### src/rtl/id_ex_stage_pkg.sv
// id_ex_stage_pkg: shared ALU op encodings and ID/EX control word layout
package id_ex_stage_pkg;
    typedef enum logic [2:0] {
        ALU_ADD = 3'd0,
        ALU_SUB = 3'd1,
        ALU_AND = 3'd2,
        ALU_OR  = 3'd3,
        ALU_SLT = 3'd4,
        ALU_XOR = 3'd5,
        ALU_NOR = 3'd6,
        ALU_SLL = 3'd7
    } alu_op_e;

    typedef struct packed {
        logic       reg_write;
        logic       mem_read;
        logic       mem_write;
        logic       mem_to_reg;
        logic       alu_src;
        logic       reg_dst;
        logic [2:0] alu_op;
    } ctl_t;

    localparam ctl_t        BUBBLE_CTL = '0;
    localparam logic [15:0] BUBBLE_MAX = 16'hFFFF;
endpackage

### src/rtl/id_ex_stage_if.sv
// id_ex_stage_if: ID-stage inputs and ID/EX register outputs of the pipeline stage
interface id_ex_stage_if;
    logic        flush_i;
    logic        ctl_reg_write_i, ctl_mem_read_i, ctl_mem_write_i;
    logic        ctl_mem_to_reg_i, ctl_alu_src_i, ctl_reg_dst_i;
    logic [2:0]  ctl_alu_op_i;
    logic [31:0] read_data_1_i, read_data_2_i, imm_ext_i, pc_plus_4_i;
    logic [4:0]  reg_rs_i, reg_rt_i, reg_rd_i;
    logic        ctl_reg_write_IDEX_o, ctl_mem_read_IDEX_o, ctl_mem_write_IDEX_o;
    logic        ctl_mem_to_reg_IDEX_o, ctl_alu_src_IDEX_o, ctl_reg_dst_IDEX_o;
    logic [2:0]  ctl_alu_op_IDEX_o;
    logic [31:0] read_data_1_IDEX_o, read_data_2_IDEX_o, imm_ext_IDEX_o, pc_plus_4_IDEX_o;
    logic [4:0]  reg_rs_IDEX_o, reg_rt_IDEX_o, reg_rd_IDEX_o;
    logic        pc_write_o, if_id_write_o, stall_o;
    logic [15:0] bubble_count_o;

    modport master (
        output flush_i, ctl_reg_write_i, ctl_mem_read_i, ctl_mem_write_i,
               ctl_mem_to_reg_i, ctl_alu_src_i, ctl_reg_dst_i, ctl_alu_op_i,
               read_data_1_i, read_data_2_i, imm_ext_i, pc_plus_4_i,
               reg_rs_i, reg_rt_i, reg_rd_i,
        input  ctl_reg_write_IDEX_o, ctl_mem_read_IDEX_o, ctl_mem_write_IDEX_o,
               ctl_mem_to_reg_IDEX_o, ctl_alu_src_IDEX_o, ctl_reg_dst_IDEX_o,
               ctl_alu_op_IDEX_o, read_data_1_IDEX_o, read_data_2_IDEX_o,
               imm_ext_IDEX_o, pc_plus_4_IDEX_o, reg_rs_IDEX_o, reg_rt_IDEX_o,
               reg_rd_IDEX_o, pc_write_o, if_id_write_o, stall_o, bubble_count_o
    );

    modport slave (
        input  flush_i, ctl_reg_write_i, ctl_mem_read_i, ctl_mem_write_i,
               ctl_mem_to_reg_i, ctl_alu_src_i, ctl_reg_dst_i, ctl_alu_op_i,
               read_data_1_i, read_data_2_i, imm_ext_i, pc_plus_4_i,
               reg_rs_i, reg_rt_i, reg_rd_i,
        output ctl_reg_write_IDEX_o, ctl_mem_read_IDEX_o, ctl_mem_write_IDEX_o,
               ctl_mem_to_reg_IDEX_o, ctl_alu_src_IDEX_o, ctl_reg_dst_IDEX_o,
               ctl_alu_op_IDEX_o, read_data_1_IDEX_o, read_data_2_IDEX_o,
               imm_ext_IDEX_o, pc_plus_4_IDEX_o, reg_rs_IDEX_o, reg_rt_IDEX_o,
               reg_rd_IDEX_o, pc_write_o, if_id_write_o, stall_o, bubble_count_o
    );
endinterface

### src/rtl/id_ex_stage_hazard_detection_unit.sv
// hazard_detection_unit: combinational load-use detector; a flushed ID instruction never stalls
module hazard_detection_unit (
    input  logic       i_idex_mem_read,
    input  logic [4:0] i_idex_rt,
    input  logic [4:0] i_id_rs,
    input  logic [4:0] i_id_rt,
    input  logic       i_flush,
    output logic       o_stall
);
    assign o_stall = i_idex_mem_read && (i_idex_rt != 5'd0) &&
                     ((i_idex_rt == i_id_rs) || (i_idex_rt == i_id_rt)) && !i_flush;
endmodule

### src/rtl/id_ex_stage.sv
// id_ex_stage: ID/EX pipeline register with load-use stall, flush bubbles and a saturating bubble counter
module id_ex_stage
    import id_ex_stage_pkg::*;
(
    input logic          clk,
    input logic          reset,
    id_ex_stage_if.slave bus
);
    ctl_t        r_ctl;
    logic [31:0] r_rd1, r_rd2, r_imm, r_pc4;
    logic [4:0]  r_rs, r_rt, r_rd;
    logic [15:0] r_bubble_count;
    ctl_t        w_ctl_in;
    logic        w_stall, w_bubble;

    assign w_ctl_in = {bus.ctl_reg_write_i, bus.ctl_mem_read_i, bus.ctl_mem_write_i,
                       bus.ctl_mem_to_reg_i, bus.ctl_alu_src_i, bus.ctl_reg_dst_i,
                       bus.ctl_alu_op_i};

    hazard_detection_unit u_hdu (
        .i_idex_mem_read (r_ctl.mem_read),
        .i_idex_rt       (r_rt),
        .i_id_rs         (bus.reg_rs_i),
        .i_id_rt         (bus.reg_rt_i),
        .i_flush         (bus.flush_i),
        .o_stall         (w_stall)
    );

    // A stall and a flush in the same cycle still insert only one bubble
    assign w_bubble = w_stall | bus.flush_i;

    always_ff @(posedge clk or posedge reset) begin
        if (reset) begin
            r_ctl          <= BUBBLE_CTL;
            r_rd1          <= '0;
            r_rd2          <= '0;
            r_imm          <= '0;
            r_pc4          <= '0;
            r_rs           <= '0;
            r_rt           <= '0;
            r_rd           <= '0;
            r_bubble_count <= '0;
        end else begin
            r_ctl <= w_bubble ? BUBBLE_CTL : w_ctl_in;
            r_rd1 <= bus.read_data_1_i;
            r_rd2 <= bus.read_data_2_i;
            r_imm <= bus.imm_ext_i;
            r_pc4 <= bus.pc_plus_4_i;
            r_rs  <= bus.reg_rs_i;
            r_rt  <= bus.reg_rt_i;
            r_rd  <= bus.reg_rd_i;
            if (w_bubble && r_bubble_count != BUBBLE_MAX)
                r_bubble_count <= r_bubble_count + 16'd1;
        end
    end

    assign bus.ctl_reg_write_IDEX_o  = r_ctl.reg_write;
    assign bus.ctl_mem_read_IDEX_o   = r_ctl.mem_read;
    assign bus.ctl_mem_write_IDEX_o  = r_ctl.mem_write;
    assign bus.ctl_mem_to_reg_IDEX_o = r_ctl.mem_to_reg;
    assign bus.ctl_alu_src_IDEX_o    = r_ctl.alu_src;
    assign bus.ctl_reg_dst_IDEX_o    = r_ctl.reg_dst;
    assign bus.ctl_alu_op_IDEX_o     = r_ctl.alu_op;
    assign bus.read_data_1_IDEX_o    = r_rd1;
    assign bus.read_data_2_IDEX_o    = r_rd2;
    assign bus.imm_ext_IDEX_o        = r_imm;
    assign bus.pc_plus_4_IDEX_o      = r_pc4;
    assign bus.reg_rs_IDEX_o         = r_rs;
    assign bus.reg_rt_IDEX_o         = r_rt;
    assign bus.reg_rd_IDEX_o         = r_rd;
    assign bus.stall_o               = w_stall;
    assign bus.pc_write_o            = ~w_stall;
    assign bus.if_id_write_o         = ~w_stall;
    assign bus.bubble_count_o        = r_bubble_count;
endmodule

### src/flat_wrapper.sv
// flat-port wrapper written by rule: the top's interface ports become plain ports
module id_ex_stage_flat import id_ex_stage_pkg::*;
  (clk, reset, bus_flush_i, bus_ctl_reg_write_i, bus_ctl_mem_read_i, bus_ctl_mem_write_i, bus_ctl_mem_to_reg_i, bus_ctl_alu_src_i, bus_ctl_reg_dst_i, bus_ctl_alu_op_i, bus_read_data_1_i, bus_read_data_2_i, bus_imm_ext_i, bus_pc_plus_4_i, bus_reg_rs_i, bus_reg_rt_i, bus_reg_rd_i, bus_ctl_reg_write_IDEX_o, bus_ctl_mem_read_IDEX_o, bus_ctl_mem_write_IDEX_o, bus_ctl_mem_to_reg_IDEX_o, bus_ctl_alu_src_IDEX_o, bus_ctl_reg_dst_IDEX_o, bus_ctl_alu_op_IDEX_o, bus_read_data_1_IDEX_o, bus_read_data_2_IDEX_o, bus_imm_ext_IDEX_o, bus_pc_plus_4_IDEX_o, bus_reg_rs_IDEX_o, bus_reg_rt_IDEX_o, bus_reg_rd_IDEX_o, bus_pc_write_o, bus_if_id_write_o, bus_stall_o, bus_bubble_count_o);
  id_ex_stage_if bus_i ();
  input logic clk;
  input logic reset;
  input wire logic [$bits(bus_i.flush_i)-1:0] bus_flush_i;
  input wire logic [$bits(bus_i.ctl_reg_write_i)-1:0] bus_ctl_reg_write_i;
  input wire logic [$bits(bus_i.ctl_mem_read_i)-1:0] bus_ctl_mem_read_i;
  input wire logic [$bits(bus_i.ctl_mem_write_i)-1:0] bus_ctl_mem_write_i;
  input wire logic [$bits(bus_i.ctl_mem_to_reg_i)-1:0] bus_ctl_mem_to_reg_i;
  input wire logic [$bits(bus_i.ctl_alu_src_i)-1:0] bus_ctl_alu_src_i;
  input wire logic [$bits(bus_i.ctl_reg_dst_i)-1:0] bus_ctl_reg_dst_i;
  input wire logic [$bits(bus_i.ctl_alu_op_i)-1:0] bus_ctl_alu_op_i;
  input wire logic [$bits(bus_i.read_data_1_i)-1:0] bus_read_data_1_i;
  input wire logic [$bits(bus_i.read_data_2_i)-1:0] bus_read_data_2_i;
  input wire logic [$bits(bus_i.imm_ext_i)-1:0] bus_imm_ext_i;
  input wire logic [$bits(bus_i.pc_plus_4_i)-1:0] bus_pc_plus_4_i;
  input wire logic [$bits(bus_i.reg_rs_i)-1:0] bus_reg_rs_i;
  input wire logic [$bits(bus_i.reg_rt_i)-1:0] bus_reg_rt_i;
  input wire logic [$bits(bus_i.reg_rd_i)-1:0] bus_reg_rd_i;
  output wire logic [$bits(bus_i.ctl_reg_write_IDEX_o)-1:0] bus_ctl_reg_write_IDEX_o;
  output wire logic [$bits(bus_i.ctl_mem_read_IDEX_o)-1:0] bus_ctl_mem_read_IDEX_o;
  output wire logic [$bits(bus_i.ctl_mem_write_IDEX_o)-1:0] bus_ctl_mem_write_IDEX_o;
  output wire logic [$bits(bus_i.ctl_mem_to_reg_IDEX_o)-1:0] bus_ctl_mem_to_reg_IDEX_o;
  output wire logic [$bits(bus_i.ctl_alu_src_IDEX_o)-1:0] bus_ctl_alu_src_IDEX_o;
  output wire logic [$bits(bus_i.ctl_reg_dst_IDEX_o)-1:0] bus_ctl_reg_dst_IDEX_o;
  output wire logic [$bits(bus_i.ctl_alu_op_IDEX_o)-1:0] bus_ctl_alu_op_IDEX_o;
  output wire logic [$bits(bus_i.read_data_1_IDEX_o)-1:0] bus_read_data_1_IDEX_o;
  output wire logic [$bits(bus_i.read_data_2_IDEX_o)-1:0] bus_read_data_2_IDEX_o;
  output wire logic [$bits(bus_i.imm_ext_IDEX_o)-1:0] bus_imm_ext_IDEX_o;
  output wire logic [$bits(bus_i.pc_plus_4_IDEX_o)-1:0] bus_pc_plus_4_IDEX_o;
  output wire logic [$bits(bus_i.reg_rs_IDEX_o)-1:0] bus_reg_rs_IDEX_o;
  output wire logic [$bits(bus_i.reg_rt_IDEX_o)-1:0] bus_reg_rt_IDEX_o;
  output wire logic [$bits(bus_i.reg_rd_IDEX_o)-1:0] bus_reg_rd_IDEX_o;
  output wire logic [$bits(bus_i.pc_write_o)-1:0] bus_pc_write_o;
  output wire logic [$bits(bus_i.if_id_write_o)-1:0] bus_if_id_write_o;
  output wire logic [$bits(bus_i.stall_o)-1:0] bus_stall_o;
  output wire logic [$bits(bus_i.bubble_count_o)-1:0] bus_bubble_count_o;
  assign bus_i.flush_i = bus_flush_i;
  assign bus_i.ctl_reg_write_i = bus_ctl_reg_write_i;
  assign bus_i.ctl_mem_read_i = bus_ctl_mem_read_i;
  assign bus_i.ctl_mem_write_i = bus_ctl_mem_write_i;
  assign bus_i.ctl_mem_to_reg_i = bus_ctl_mem_to_reg_i;
  assign bus_i.ctl_alu_src_i = bus_ctl_alu_src_i;
  assign bus_i.ctl_reg_dst_i = bus_ctl_reg_dst_i;
  assign bus_i.ctl_alu_op_i = bus_ctl_alu_op_i;
  assign bus_i.read_data_1_i = bus_read_data_1_i;
  assign bus_i.read_data_2_i = bus_read_data_2_i;
  assign bus_i.imm_ext_i = bus_imm_ext_i;
  assign bus_i.pc_plus_4_i = bus_pc_plus_4_i;
  assign bus_i.reg_rs_i = bus_reg_rs_i;
  assign bus_i.reg_rt_i = bus_reg_rt_i;
  assign bus_i.reg_rd_i = bus_reg_rd_i;
  assign bus_ctl_reg_write_IDEX_o = bus_i.ctl_reg_write_IDEX_o;
  assign bus_ctl_mem_read_IDEX_o = bus_i.ctl_mem_read_IDEX_o;
  assign bus_ctl_mem_write_IDEX_o = bus_i.ctl_mem_write_IDEX_o;
  assign bus_ctl_mem_to_reg_IDEX_o = bus_i.ctl_mem_to_reg_IDEX_o;
  assign bus_ctl_alu_src_IDEX_o = bus_i.ctl_alu_src_IDEX_o;
  assign bus_ctl_reg_dst_IDEX_o = bus_i.ctl_reg_dst_IDEX_o;
  assign bus_ctl_alu_op_IDEX_o = bus_i.ctl_alu_op_IDEX_o;
  assign bus_read_data_1_IDEX_o = bus_i.read_data_1_IDEX_o;
  assign bus_read_data_2_IDEX_o = bus_i.read_data_2_IDEX_o;
  assign bus_imm_ext_IDEX_o = bus_i.imm_ext_IDEX_o;
  assign bus_pc_plus_4_IDEX_o = bus_i.pc_plus_4_IDEX_o;
  assign bus_reg_rs_IDEX_o = bus_i.reg_rs_IDEX_o;
  assign bus_reg_rt_IDEX_o = bus_i.reg_rt_IDEX_o;
  assign bus_reg_rd_IDEX_o = bus_i.reg_rd_IDEX_o;
  assign bus_pc_write_o = bus_i.pc_write_o;
  assign bus_if_id_write_o = bus_i.if_id_write_o;
  assign bus_stall_o = bus_i.stall_o;
  assign bus_bubble_count_o = bus_i.bubble_count_o;
  id_ex_stage u_core (.clk(clk), .reset(reset), .bus(bus_i));
endmodule
### config.mk
export PLATFORM = asap7
export DESIGN_NAME = id_ex_stage_flat
export DESIGN_NICKNAME = d
export VERILOG_FILES = /design/src/rtl/id_ex_stage_pkg.sv /design/src/rtl/id_ex_stage_if.sv /design/src/rtl/id_ex_stage_hazard_detection_unit.sv /design/src/rtl/id_ex_stage.sv /design/src/flat_wrapper.sv
export SDC_FILE = /design/constraint.sdc
export NUM_CORES = 1
export LEC_CHECK = 0
export ABC_AREA = 1
export BUFFER_PORTS_ARGS = -buffer_cell BUFx2_ASAP7_75t_R
export CORE_ASPECT_RATIO = 1.4
export CORE_MARGIN = 1.5
export CORE_UTILIZATION = 40
export CORNER = WC
export CTS_CLUSTER_DIAMETER = 30
export DETAILED_ROUTE_END_ITERATION = 10
export GPL_TIMING_DRIVEN = 0
export PLACE_DENSITY = 0.7
export SLEW_MARGIN = 15
export SYNTH_ARGS = -nofsm -noshare
export SYNTH_HDL_FRONTEND = slang
export SYNTH_SLANG_ARGS = --single-unit
### constraint.sdc
# times in ps, capacitances in fF
create_clock -name clk -period 2930 [get_ports clk]
set_input_delay 586 -clock clk [delete_from_list [all_inputs] [get_ports clk]]
set_output_delay 586 -clock clk [all_outputs]
set_load 0.5 [all_outputs]
==> After elaboration in Yosys (flattened, before gate mapping) <==
Cells that the tools add are included.
Widths: inputs -> output; s select.
{ "op_classes": {"n_addsub": 1, "eq_ne": 3, "mux": 1, "bitwise": 2, "reduce_logical": 7} }
{ "op_table": {"columns": ["cell", "n"], "rows": [
  ["$add 16x1->16 const B", 1],
  ["$ne 16x16->1 const B", 1],
  ["$eq 5x5->1", 2],
  ["$mux 9", 1],
  ["$reduce_bool 5->1", 1],
  ["$logic_and 1x1->1", 4],
  ["$logic_not 1->1", 1],
  ["$logic_or 1x1->1", 1],
  ["$not 1->1", 1],
  ["$or 1x1->1", 1]
]} }
{ "totals": {"regBits": 168, "in_bits": 155, "out_inout_bits": 171, "wordCells": 29} }

==> Depth between registers and ports, before layout <==
Gate-level depths: netlist of the first run.
{ "logic_depth": {"word_depth": 6, "mapped_depth": 9, "mapped_depth_nobuf": 8} }

==> Modules after synthesis <==
Synthesis of the first run repeated with hierarchy kept, for this count alone.
{ "hier_totals": {"hier_cells": 458, "area_unflattened_um2": 84.768} }
{ "modules_own_cells": {"columns": ["module", "instances", "cells_per_inst", "area_per_inst_um2", "seq_area_each_um2"], "rows": [
  ["id_ex_stage", 1, 436, 81.910, 63.685],
  ["hazard_detection_unit", 1, 22, 2.858, 0.000]
]} }

==> Worst setup path before layout of the first run <==
OpenSTA, ideal clock, no wires.
{ "synth_path": {"path_type": "input-to-output", "start": "input port bus_reg_rs_i[2]", "end": "output port bus_pc_write_o", "arrival_time_ps": 830.8, "required_time_ps": 2344.0, "setup_slack_ps": 1513.2, "stages": 6, "path_buffers": 2, "path_cell_list": "XOR2x2 NAND2x1 NOR3x1 OAI21x1 BUFx3 BUFx2"} }
{ "synth_via": {"elab_chain_len": 5} }
{ "synth_lines": {"columns": ["item", "line", "source"], "rows": [
  ["start, declared", "flat_wrapper.sv:19", "input wire logic [$bits(bus_i.reg_rs_i)-1:0] bus_reg_rs_i;"],
  ["$eq 5x5->1", "id_ex_stage_hazard_detection_unit.sv:11", "((i_idex_rt == i_id_rs) || (i_idex_rt == i_id_rt)) && !i_flush;"],
  ["$logic_or 1x1->1", "id_ex_stage_hazard_detection_unit.sv:11", null],
  ["$logic_and 1x1->1", "id_ex_stage_hazard_detection_unit.sv:10", "assign o_stall = i_idex_mem_read && (i_idex_rt != 5'd0) &&"],
  ["$logic_and 1x1->1", "id_ex_stage_hazard_detection_unit.sv:11", null],
  ["$not 1->1", null, null],
  ["end, declared", "flat_wrapper.sv:36", "output wire logic [$bits(bus_i.pc_write_o)-1:0] bus_pc_write_o;"]
]} }
No other way between the ends.

==> Worst setup path after layout of the first run <==
{ "layout_path": {"start": "input port bus_reg_rs_i[2]", "end": "output port bus_pc_write_o"} }
{ "layout_via": {"elab_chain_len": 5} }
{ "layout_lines": {"columns": ["item", "line", "source"], "rows": [
  ["$eq 5x5->1", "id_ex_stage_hazard_detection_unit.sv:11", null],
  ["$logic_or 1x1->1", "id_ex_stage_hazard_detection_unit.sv:11", null],
  ["$logic_and 1x1->1", "id_ex_stage_hazard_detection_unit.sv:10", null],
  ["$logic_and 1x1->1", "id_ex_stage_hazard_detection_unit.sv:11", null],
  ["$not 1->1", "id_ex_stage.sv:72", "assign bus.pc_write_o = ~w_stall;"]
]} }
No other way between the ends.

==> results of run 1 <==
-- power groups by stage --
stage	Clock (µW)	Combinational, µW	Sequential (µW)
after floorplan	0	18.8	52.4
after global placement	0	28.9	52.8
after detailed placement	0	29.8	52.2
after CTS	47.0	29.9	51.3
after global routing	48.7	31.5	51.5
final	46.2	29.4	51.3
-- worst paths after layout --
| path | slack (ps) | startpoint | end |
|---|---|---|---|
| min in group asynchronous | 475 | reset | u_core.bus.pc_plus_4_IDEX_o[6] |
| hold / removal | 106 | u_core.bus.bubble_count_o[14] | u_core.bus.bubble_count_o[14] |
| max in group asynchronous | 2295 | reset | u_core.bus.imm_ext_IDEX_o[18] |
| hold reg to reg | 106 | u_core.bus.bubble_count_o[14] | u_core.bus.bubble_count_o[14] |
| setup reg to reg | 2453 | u_core.bus.reg_rt_IDEX_o[0] | u_core.bus.bubble_count_o[1] |
| setup / recovery | 1432 | bus_reg_rs_i[2] | bus_pc_write_o |
-- cell type report --
| cell class | count | area share |
|---|---|---|
| clock buffers | 24 | 0.0364 |
| plain buffers | 8 | 0.00687 |
| flip-flops and latches | 168 | 0.492 |
| inverters | 177 | 0.0613 |
| clock inverters | 8 | 0.00518 |
| repair buffers | 330 | 0.196 |
| tie cells | 168 | 0.0568 |
| multi-input cells | 124 | 0.117 |
| well taps | 128 | 0.0289 |
-- cells in the final DEF, fill, tap and decap left out, types with 5 or more instances in the layout --
cell type / n
BUFx2: 328
INVx1: 169
DFFASRHQNx1: 168
TIEHIx1: 168
NOR2x1: 29
AOI21x1: 22
BUFx10: 20
XOR2x2: 16
AND3x1: 15
AOI211x1: 13
NAND2x1: 8
INVx2: 5
INVx3: 5
INVx4: 5
BUFx16f: 5
-- state kept, by name, summed over array words and instances (netlist names) --
signal / flops
u_core.bus.imm_ext_IDEX_o: 32
u_core.bus.pc_plus_4_IDEX_o: 32
u_core.bus.reg_rs_IDEX_o: 5
u_core.bus.ctl_reg_dst_IDEX_o: 1
u_core.bus.reg_rd_IDEX_o: 5
u_core.bus.read_data_2_IDEX_o: 32
u_core.bus.read_data_1_IDEX_o: 32
u_core.bus.ctl_mem_to_reg_IDEX_o: 1
u_core.bus.ctl_mem_read_IDEX_o: 1
u_core.bus.ctl_reg_write_IDEX_o: 1
u_core.bus.ctl_alu_op_IDEX_o: 3
u_core.bus.ctl_alu_src_IDEX_o: 1
u_core.bus.ctl_mem_write_IDEX_o: 1
u_core.bus.bubble_count_o: 16
u_core.bus.reg_rt_IDEX_o: 5
-- critical path: stages --
cell	delay, ps
BUFx2	27
XOR2x2	41
NAND2x1	31
NOR3x1	29
OAI21x1	69
BUFx3	67
BUFx2	35
BUFx2	24
-- per-stage QoR --
step / hold slack (ps) / std cells / power (µW) / cell area [µm²] / util
3_5_place_dp: 106 / 1103 / 82.0 / 124 / 0.575
2_1_floorplan: 99.1 / 645 / 71.2 / 94.9 / -
6_report: 106 / 1135 / 127 / 129 / 0.600
5_1_grt: 113 / 1135 / 132 / 129 / 0.600
3_3_place_gp: 105 / 1098 / 81.6 / 122 / 0.568
4_1_cts: 106 / 1135 / 128 / 129 / 0.600
-- layer usage --
metal	global-route usage	wire length, µm	up-vias	share of wire
M3	0.150	923	503	0.42
M2	0.144	617	2977	0.28
M7	0	0	-	0
M5	0.0763	350	0	0.16
M6	0	0	0	0
M1	-	-	2193	-
M4	0.0518	296	208	0.14
-- logic make-up after synthesis --
kind of cell / count (synthesis) / synth area share
other: 1 / 0.000499
DFF: 168 / 0.727
xor gates and xnor gates: 20 / 0.0369
AOI/OAI and AO/OA: 40 / 0.0609
buffers and inverters: 185 / 0.100
and+or+nand+nor: 64 / 0.0746
==> impl_metrics.toml, run 1 <==
[grt]
grt_start_max_net_pins = 35
grt_pass1_vias = 5670
grt_first_pass_wirelength_um = 3220
grt-ovfl-total = 0
grtUsageTotal = 0.0841

[setup_path]
arrival_ps = 912
worstPathRequired_ps = 2344
critPathMaxFanout = 11
reg2reg_depth = 7
criticalPathCategory = "input pin to output pin"
start_kind = "input pin"
endpoint_kind = "output pin"

[synthesis]
synth_cell_type_count = 27
synth_common_cells = "INVx1, DFFASRHQNx1, NOR2x1, AOI21x1, XOR2x2"
synth_cells = 478
syn_area_per_cell_um2 = 0.183
synth-main-ff-cell = "DFFASRHQNx1"
synth_area_um2 = 87.6
seq_area_frac_synth = 0.727
synth-warning-count = 1
postSynth.asyncResetShare = 1.00
yosysTopAreaCell = "DFFASRHQNx1"
synth_top_area_share = 0.727
ys_ff_latch = 168
ys_top_cells_by_area = "DFFASRHQNx1, INVx1, AOI21x1"
synth_most_common_cell = "INVx1"

[run]
cap_violations = 0

[drt]
drt_iter0_drc = 179
vias_per_cell = 5.18
drtPass1Iterations = 4
drt_wl_total_um = 2190
antenna_left = 0
post-route-drc-count = 0
vias = 5881
wl_per_cell_um = 1.93

[clock_tree]
cts_sinks = 168
cts-resized-gates = 0
numCtsBuffers = 17
htree_levels = 4
clock-root-buffer = "BUFx4"
clk_latency_ps = 126
cts_hold_buf = 0
cts_tree = "done"
cts.path.max_buffers = 2
cts_setup_buffers = 0
clk_pin_slew_ps = 25

[sta]
post-route-period-util = 0.511
fin_skew_ps = 8.60
hold_viol = 0
timing.fmax_ghz = 0.667
rsz0062_at_grt = "false"
tightest_slew_ps = 134
period_minus_slack_ps = 1498
worst_slack_ps = 1432
setup_viol = 0
tns_ps = 0
slew_headroom = 0.582
finalMaxSlewViolations = 0

[floorplanning]
die_x_um = 15.5
core_area_um2 = 216
rows = 64
die_y_um = 20.5
die_area_um2 = 318
initial_core_util = 0.406
top_level_ports = 326

[placement]
port_buffers = 325
hpwl_um = 1860
dp_worst_setup_slack_ps = 1428
gp_congestion = 0.569

[power_and_ir_drop]
pwr-share-clk = 0.364
internal-power_uw = 89.0
pwr-share-seq = 0.404
p_leak_uw = 1.12
powerDensity_nw_per_um2 = 981
switching_share = 0.290
peakVddDrop_mv = 0.407
power.share.combinational = 0.232
p_sw_uw = 36.9

[cells_and_area]
drive_above_1_share = 0.401
seq_area_um2 = 63.7
area_growth_pct = 47.7
antenna_cells = 0
fillers = 1120
fin_nets = 1149
multi_input_area_um2 = 15.1

[hold_path]
hp-class = "register to register"
hold_depth = 3

[run_status]
status = "completed"
Power figures use the tool's default switching activity.
==> run 2: changes to the inputs <==
ABC_AREA = 0   (was 1)
PLACE_DENSITY = 0.71   (was 0.7)
clock period = 1490 ps   (was 2930 ps; I/O delays follow)
==> run 2 against run 1 <==
Compared with the run above:
- cell count is 5.3% lower
- design area shrank 5.2%
- via count fell by 6.7%
- sequential power rose by 100%
- die area down 6.1%
- area after synthesis is 7.3% lower
- first-iteration DRC count fell by 21%
- sequential share of layout area is 2.7 points higher
- non-clock buffer count decreased by 4
- synthesized cell count fell by 11%
- combinational power increased by 25%
- clock skew down 0.65 ps
- critical endpoint unchanged
==> impl_metrics.toml, run 2 <==
[run_status]
status = "completed"

[synthesis]
synth-main-ff-cell = "DFFASRHQNx1"
synth_most_common_cell = "INVx1"
ys_top_cells_by_area = "DFFASRHQNx1, INVx1, XNOR2x1"
synth_common_cells = "INVx1, DFFASRHQNx1, OA211x2, XNOR2x1, XNOR2x2"
synth_comb_area_leader = "buffers and inverters"
synth_top_area_share = 0.784
synthSimpleGateAreaFrac = 0.0392
synth_cells = 426
synth_area_um2 = 81.2
synth_compound_area_frac = 0.0304
seq_area_frac_synth = 0.784
ys_ff_latch = 168
yosysTopAreaCell = "DFFASRHQNx1"
synthAdderAreaFrac = 0
postSynth.asyncResetShare = 1.00
syn_area_per_cell_um2 = 0.191
synth-warning-count = 1
synth_xor_area_frac = 0.0454
synth_cell_type_count = 23

[sta]
finalMaxSlewViolations = 0
period_minus_slack_ps = 992
post-route-period-util = 0.666
tns_ps = 0
hold_viol = 0
setup_viol = 0
rsz0062_at_grt = "false"
worst_slack_ps = 498
timing.fmax_ghz = 1.01
tightest_slew_ps = 154
fin_skew_ps = 7.95
hold_slack_ps = 89.3
slew_headroom = 0.517

[clock_tree]
cts.path.max_buffers = 2
clock-root-buffer = "BUFx4"
cts_setup_buffers = 0
clk_latency_ps = 124
clk_pin_slew_ps = 24
htree_levels = 4
numCtsBuffers = 17
cts-resized-gates = 0
cts_sinks = 168
cts_tree = "done"
cts_hold_buf = 0

[placement]
hpwl_um = 1730
dp_worst_setup_slack_ps = 502
dpl.cell_count = 1045
port_buffers = 325
gp_congestion = 0.572

[drt]
wl_m3_um = 849
wl_per_cell_um = 1.87
drt_wl_total_um = 2010
drtPass1Iterations = 4
post-route-drc-count = 0
m4_length_um = 312
antenna_left = 0
vias_per_cell = 5.11
wl_m2_um = 517
drt_iter0_drc = 141
vias = 5488

[grt]
m2_usage = 0.132
grtUsageTotal = 0.0823
grt_first_pass_wirelength_um = 2990
grt-ovfl-total = 0
grt_pass1_vias = 5419
m3_usage = 0.150
top_usage_layer = "M3"
grt_start_max_net_pins = 37
m4_usage = 0.0583

[floorplanning]
die_y_um = 19.9
die_area_um2 = 299
rows = 61
core_area_um2 = 197
die_x_um = 15.0
top_level_ports = 326
initial_core_util = 0.411

[power_and_ir_drop]
peakVddDrop_mv = 0.885
pwr-share-seq = 0.451
powerDensity_nw_per_um2 = 1870
internal-power_uw = 170
pwr-share-clk = 0.389
switching_share = 0.256
power.share.combinational = 0.160
p_sw_uw = 58.8
p_leak_uw = 1.06

[run]
cap_violations = 0

[cells_and_area]
instances_no_fill = 1075
area_growth_pct = 51.0
finish.utilization = 0.621
layout_commonest_cell = "BUFx2"
fillers = 988
final_cell_mix = "BUFx2, INVx1, DFFASRHQNx1, TIEHIx1, BUFx10"
antenna_cells = 0
drive_above_1_share = 0.424
fin_nets = 1097

[hold_path]
hp-class = "register to register"
min_from = "u_core.bus.bubble_count_o[15]"

[setup_path]
worstSetupStartpoint = "bus_reg_rs_i[4]"
max_stage_delay_ps = 79
endpoint_kind = "output pin"
critPathMaxFanout = 10
reg2reg_from = "u_core.bus.reg_rt_IDEX_o[1]"
arrival_ps = 694
start_kind = "input pin"
crit_chain = "BUFx2 > XNOR2x2 > OR5x1 > AOI211x1 > BUFx3 > NAND2x1 > BUFx2 > BUFx2"
cpMaxStageDelayCell = "AOI211x1"
criticalPathCategory = "input pin to output pin"
worstPathRequired_ps = 1192
crit_top_cell = "BUFx2"
-- run 2: changes by cell type after synthesis, sizes merged, moves of 4 or more --
cell    previous run  this run
AND3              15         0
AND2               2        10
OR5                0         5
OR3                0         4
NAND2             10         2
NOR2              31         5
AOI211            13         1
BUF                8         4
OA211              0        13
XOR2              16         0
AOI21             22         1
XNOR2              4        22
-- run 2: per-layer routing --
metal / part of all wire / up-vias
M7: 0 / -
M6: 0 / 0
M5: 0.16 / 2
M4: 0.16 / 227
M3: 0.42 / 502
M2: 0.26 / 2738
M1: - / 2019
-- run 2: path summary, 6_finish.rpt --
kind                                                      to  slack, ps  depth (start not counted)
min in group asynchronous  u_core.bus.read_data_2_IDEX_o[11]        196                          2
hold / removal                 u_core.bus.bubble_count_o[15]         89                          1
max in group asynchronous  u_core.bus.read_data_1_IDEX_o[13]       1073                          5
setup / recovery                              bus_pc_write_o        498                          8
setup reg to reg               u_core.bus.bubble_count_o[15]        961                          7
hold reg to reg                u_core.bus.bubble_count_o[15]         89                          1
-- run 2: cell type report --
| type | count | area, µm² | share of cell area |
|---|---|---|---|
| clock buffers | 26 | 4.93 | 0.0402 |
| plain buffers | 4 | 0.379 | 0.00309 |
| multi-input cells | 76 | 9.33 | 0.0761 |
| tie cells | 168 | 7.35 | 0.0599 |
| flip-flops and latches | 168 | 63.7 | 0.519 |
| clock inverters | 4 | 0.350 | 0.00285 |
| repair buffers | 330 | 25.2 | 0.206 |
| inverters | 177 | 7.79 | 0.0635 |
| well taps | 122 | 3.56 | 0.0290 |
-- run 2: kinds of logic after synthesis --
| logic type | Yosys count |
|---|---|
| buf+inv | 181 |
| flops | 168 |
| simple gates | 33 |
| xor+xnor | 22 |
| compound gates | 21 |
| other cells | 1 |
-- run 2: critical path, delay by kind of cell --
kind,cells,cell delay (ps)
AO/OA/AOI/OAI,1,79
AND/OR/NAND/NOR,2,104
buffers and inverters,4,158
XOR/XNOR,1,52
-- run 2: stage by stage --
stage,power [µW],area [µm²]
after global placement,142,116
after floorplan,123,88.5
final,230,123
after global routing,238,123
after detailed placement,143,117
after CTS,232,123
-- run 2: power groups by stage --
stage	clock, µW	sequential (µW)	combinational [µW]
2_1_floorplan	0	105	17.8
3_3_place_gp	0	106	35.7
3_5_place_dp	0	105	37.2
4_1_cts	91.2	104	37.3
5_1_grt	94.2	104	39.4
6_report	89.5	104	36.8
==> run 3: changes to the inputs <==
clock period = 980 ps   (was 1490 ps; I/O delays follow)
==> run 3 against run 2 <==
Compared with the run above:
- non-clock buffer count shrank 2
- via count is 0.55% higher
- count of clock-buffer cells in the layout shrank 3
- hold slack worse by 19 ps
- power up 50%
- core utilization down 0.28 points
- critical path depth decreased by 1
- worst setup slack lost 330 ps
- global-route usage rose by 0.13 points
- cell count is the same
- wire length is 1.9% higher
- clock power is 46% higher
- largest power group unchanged
==> impl_metrics.toml, run 3 (same netlist as run 2, synthesis figures left out) <==
[power_and_ir_drop]
peakVddDrop_mv = 1.25
p_leak_uw = 1.05
power_uw = 344
powerDensity_nw_per_um2 = 2820

[setup_path]
endpoint_kind = "output pin"
worstPathRequired_ps = 784
start_kind = "register"
critPathMaxFanout = 10
criticalPathCategory = "register to output pin"
arrival_ps = 617

[clock_tree]
htree_levels = 4
cts_hold_buf = 0
cts_sinks = 168
numCtsBuffers = 17
cts_tree = "done"
cts_setup_buffers = 0
cts-resized-gates = 0
clk_pin_slew_ps = 24
clock-root-buffer = "BUFx4"
cts.path.max_buffers = 2
clk_latency_ps = 125

[sta]
setup_viol = 0
tns_ps = 0
timing.fmax_ghz = 1.23
slew_headroom = 0.514
finalMaxSlewViolations = 0
tightest_slew_ps = 156
hold_viol = 0
period_minus_slack_ps = 813
rsz0062_at_grt = "false"
fin_skew_ps = 8.20
post-route-period-util = 0.830
hold_slack_ps = 70.6

[grt]
m3_usage = 0.153
grt_pass1_vias = 5420
grt-ovfl-total = 0
grt_first_pass_wirelength_um = 3010
m4_usage = 0.0542
top_usage_layer = "M3"
grt_start_max_net_pins = 50
grtUsageTotal = 0.0836
m2_usage = 0.136

[placement]
placed_area_um2 = 117
port_buffers = 325
hpwl_um = 1740
gp_congestion = 0.570

[cells_and_area]
area_growth_pct = 50.3
drive_above_1_share = 0.424
final_cell_mix = "BUFx2, INVx1, DFFASRHQNx1, TIEHIx1, BUFx10"
fin_nets = 1095
antenna_cells = 0
finish.utilization = 0.618
design_area_um2 = 122
layout_commonest_cell = "BUFx2"
fillers = 1021

[run_status]
status = "completed"

[floorplanning]
initial_core_util = 0.411
die_area_um2 = 299
top_level_ports = 326
die_y_um = 19.9
rows = 61
die_x_um = 15.0
core_area_um2 = 197

[drt]
drt_wl_total_um = 2050
vias = 5518
antenna_left = 0
drtPass1Iterations = 4
post-route-drc-count = 0
vias_per_cell = 5.13
wl_per_cell_um = 1.90
drt_iter0_drc = 137

[run]
cap_violations = 0

[hold_path]
hp-class = "input pin to register"
[run 3: changes by cell type in the layout (fill, tap and decap cells not counted), sizes merged]
cell / delta
INV: +5
BUF: -5
[run 3: power breakdown]
part	total (µW)	leakage, µW	internal, µW	switching [µW]
sequential	157	0.419	145	11.9
combinational	55.5	0.530	31.4	23.6
clock	131	0.0989	73.3	57.7
total	344	1.05	250	93.2
[run 3: worst max-delay path, stage by stage, from the launching register on]
cell and delay [ps]:
DFFASRHQNx1 108, XNOR2x2 66, OR5x1 76, AOI211x1 79, BUFx3 72, NAND2x1 27
BUFx2 34, BUFx2 27
[run 3: final cells by class]
type                    count  area [µm²]  share of cell area
multi-input cells          76        9.33              0.0765
well taps                 122        3.56              0.0291
clock inverters             9       0.773             0.00633
plain buffers               4       0.379             0.00311
clock buffers              23        4.27              0.0350
flip-flops and latches    168        63.7               0.522
inverters                 177        7.81              0.0640
tie cells                 168        7.35              0.0602
repair buffers            328        24.9               0.204
[run 3: final timing paths]
kind	startpoint	to	slack [ps]	cells after the start
min reg2reg	u_core.bus.bubble_count_o[15]	u_core.bus.bubble_count_o[15]	87	1
min	bus_read_data_1_i[4]	u_core.bus.read_data_1_IDEX_o[4]	71	1
max in group asynchronous	reset	u_core.bus.reg_rs_IDEX_o[0]	713	4
min in group asynchronous	reset	u_core.bus.read_data_2_IDEX_o[5]	95	2
max reg2reg	u_core.bus.reg_rt_IDEX_o[4]	u_core.bus.bubble_count_o[15]	452	7
max	u_core.bus.reg_rt_IDEX_o[4]	bus_pc_write_o	167	7
[run 3: per-layer routing]
layer | up-vias | wire length, µm | share of wire
M1 | 2017 | - | -
M2 | 2788 | 537 | 0.26
M3 | 503 | 868 | 0.42
M4 | 210 | 301 | 0.15
M5 | 0 | 339 | 0.17
M6 | 0 | 0 | 0
M7 | - | 0 | 0
[run 3: stage by stage]
stage / instances / setup WS (ps)
after floorplan: 593 / 290
after global placement: 1040 / 195
after detailed placement: 1043 / 194
after CTS: 1075 / 161
after global routing: 1075 / 144
final: 1075 / 167
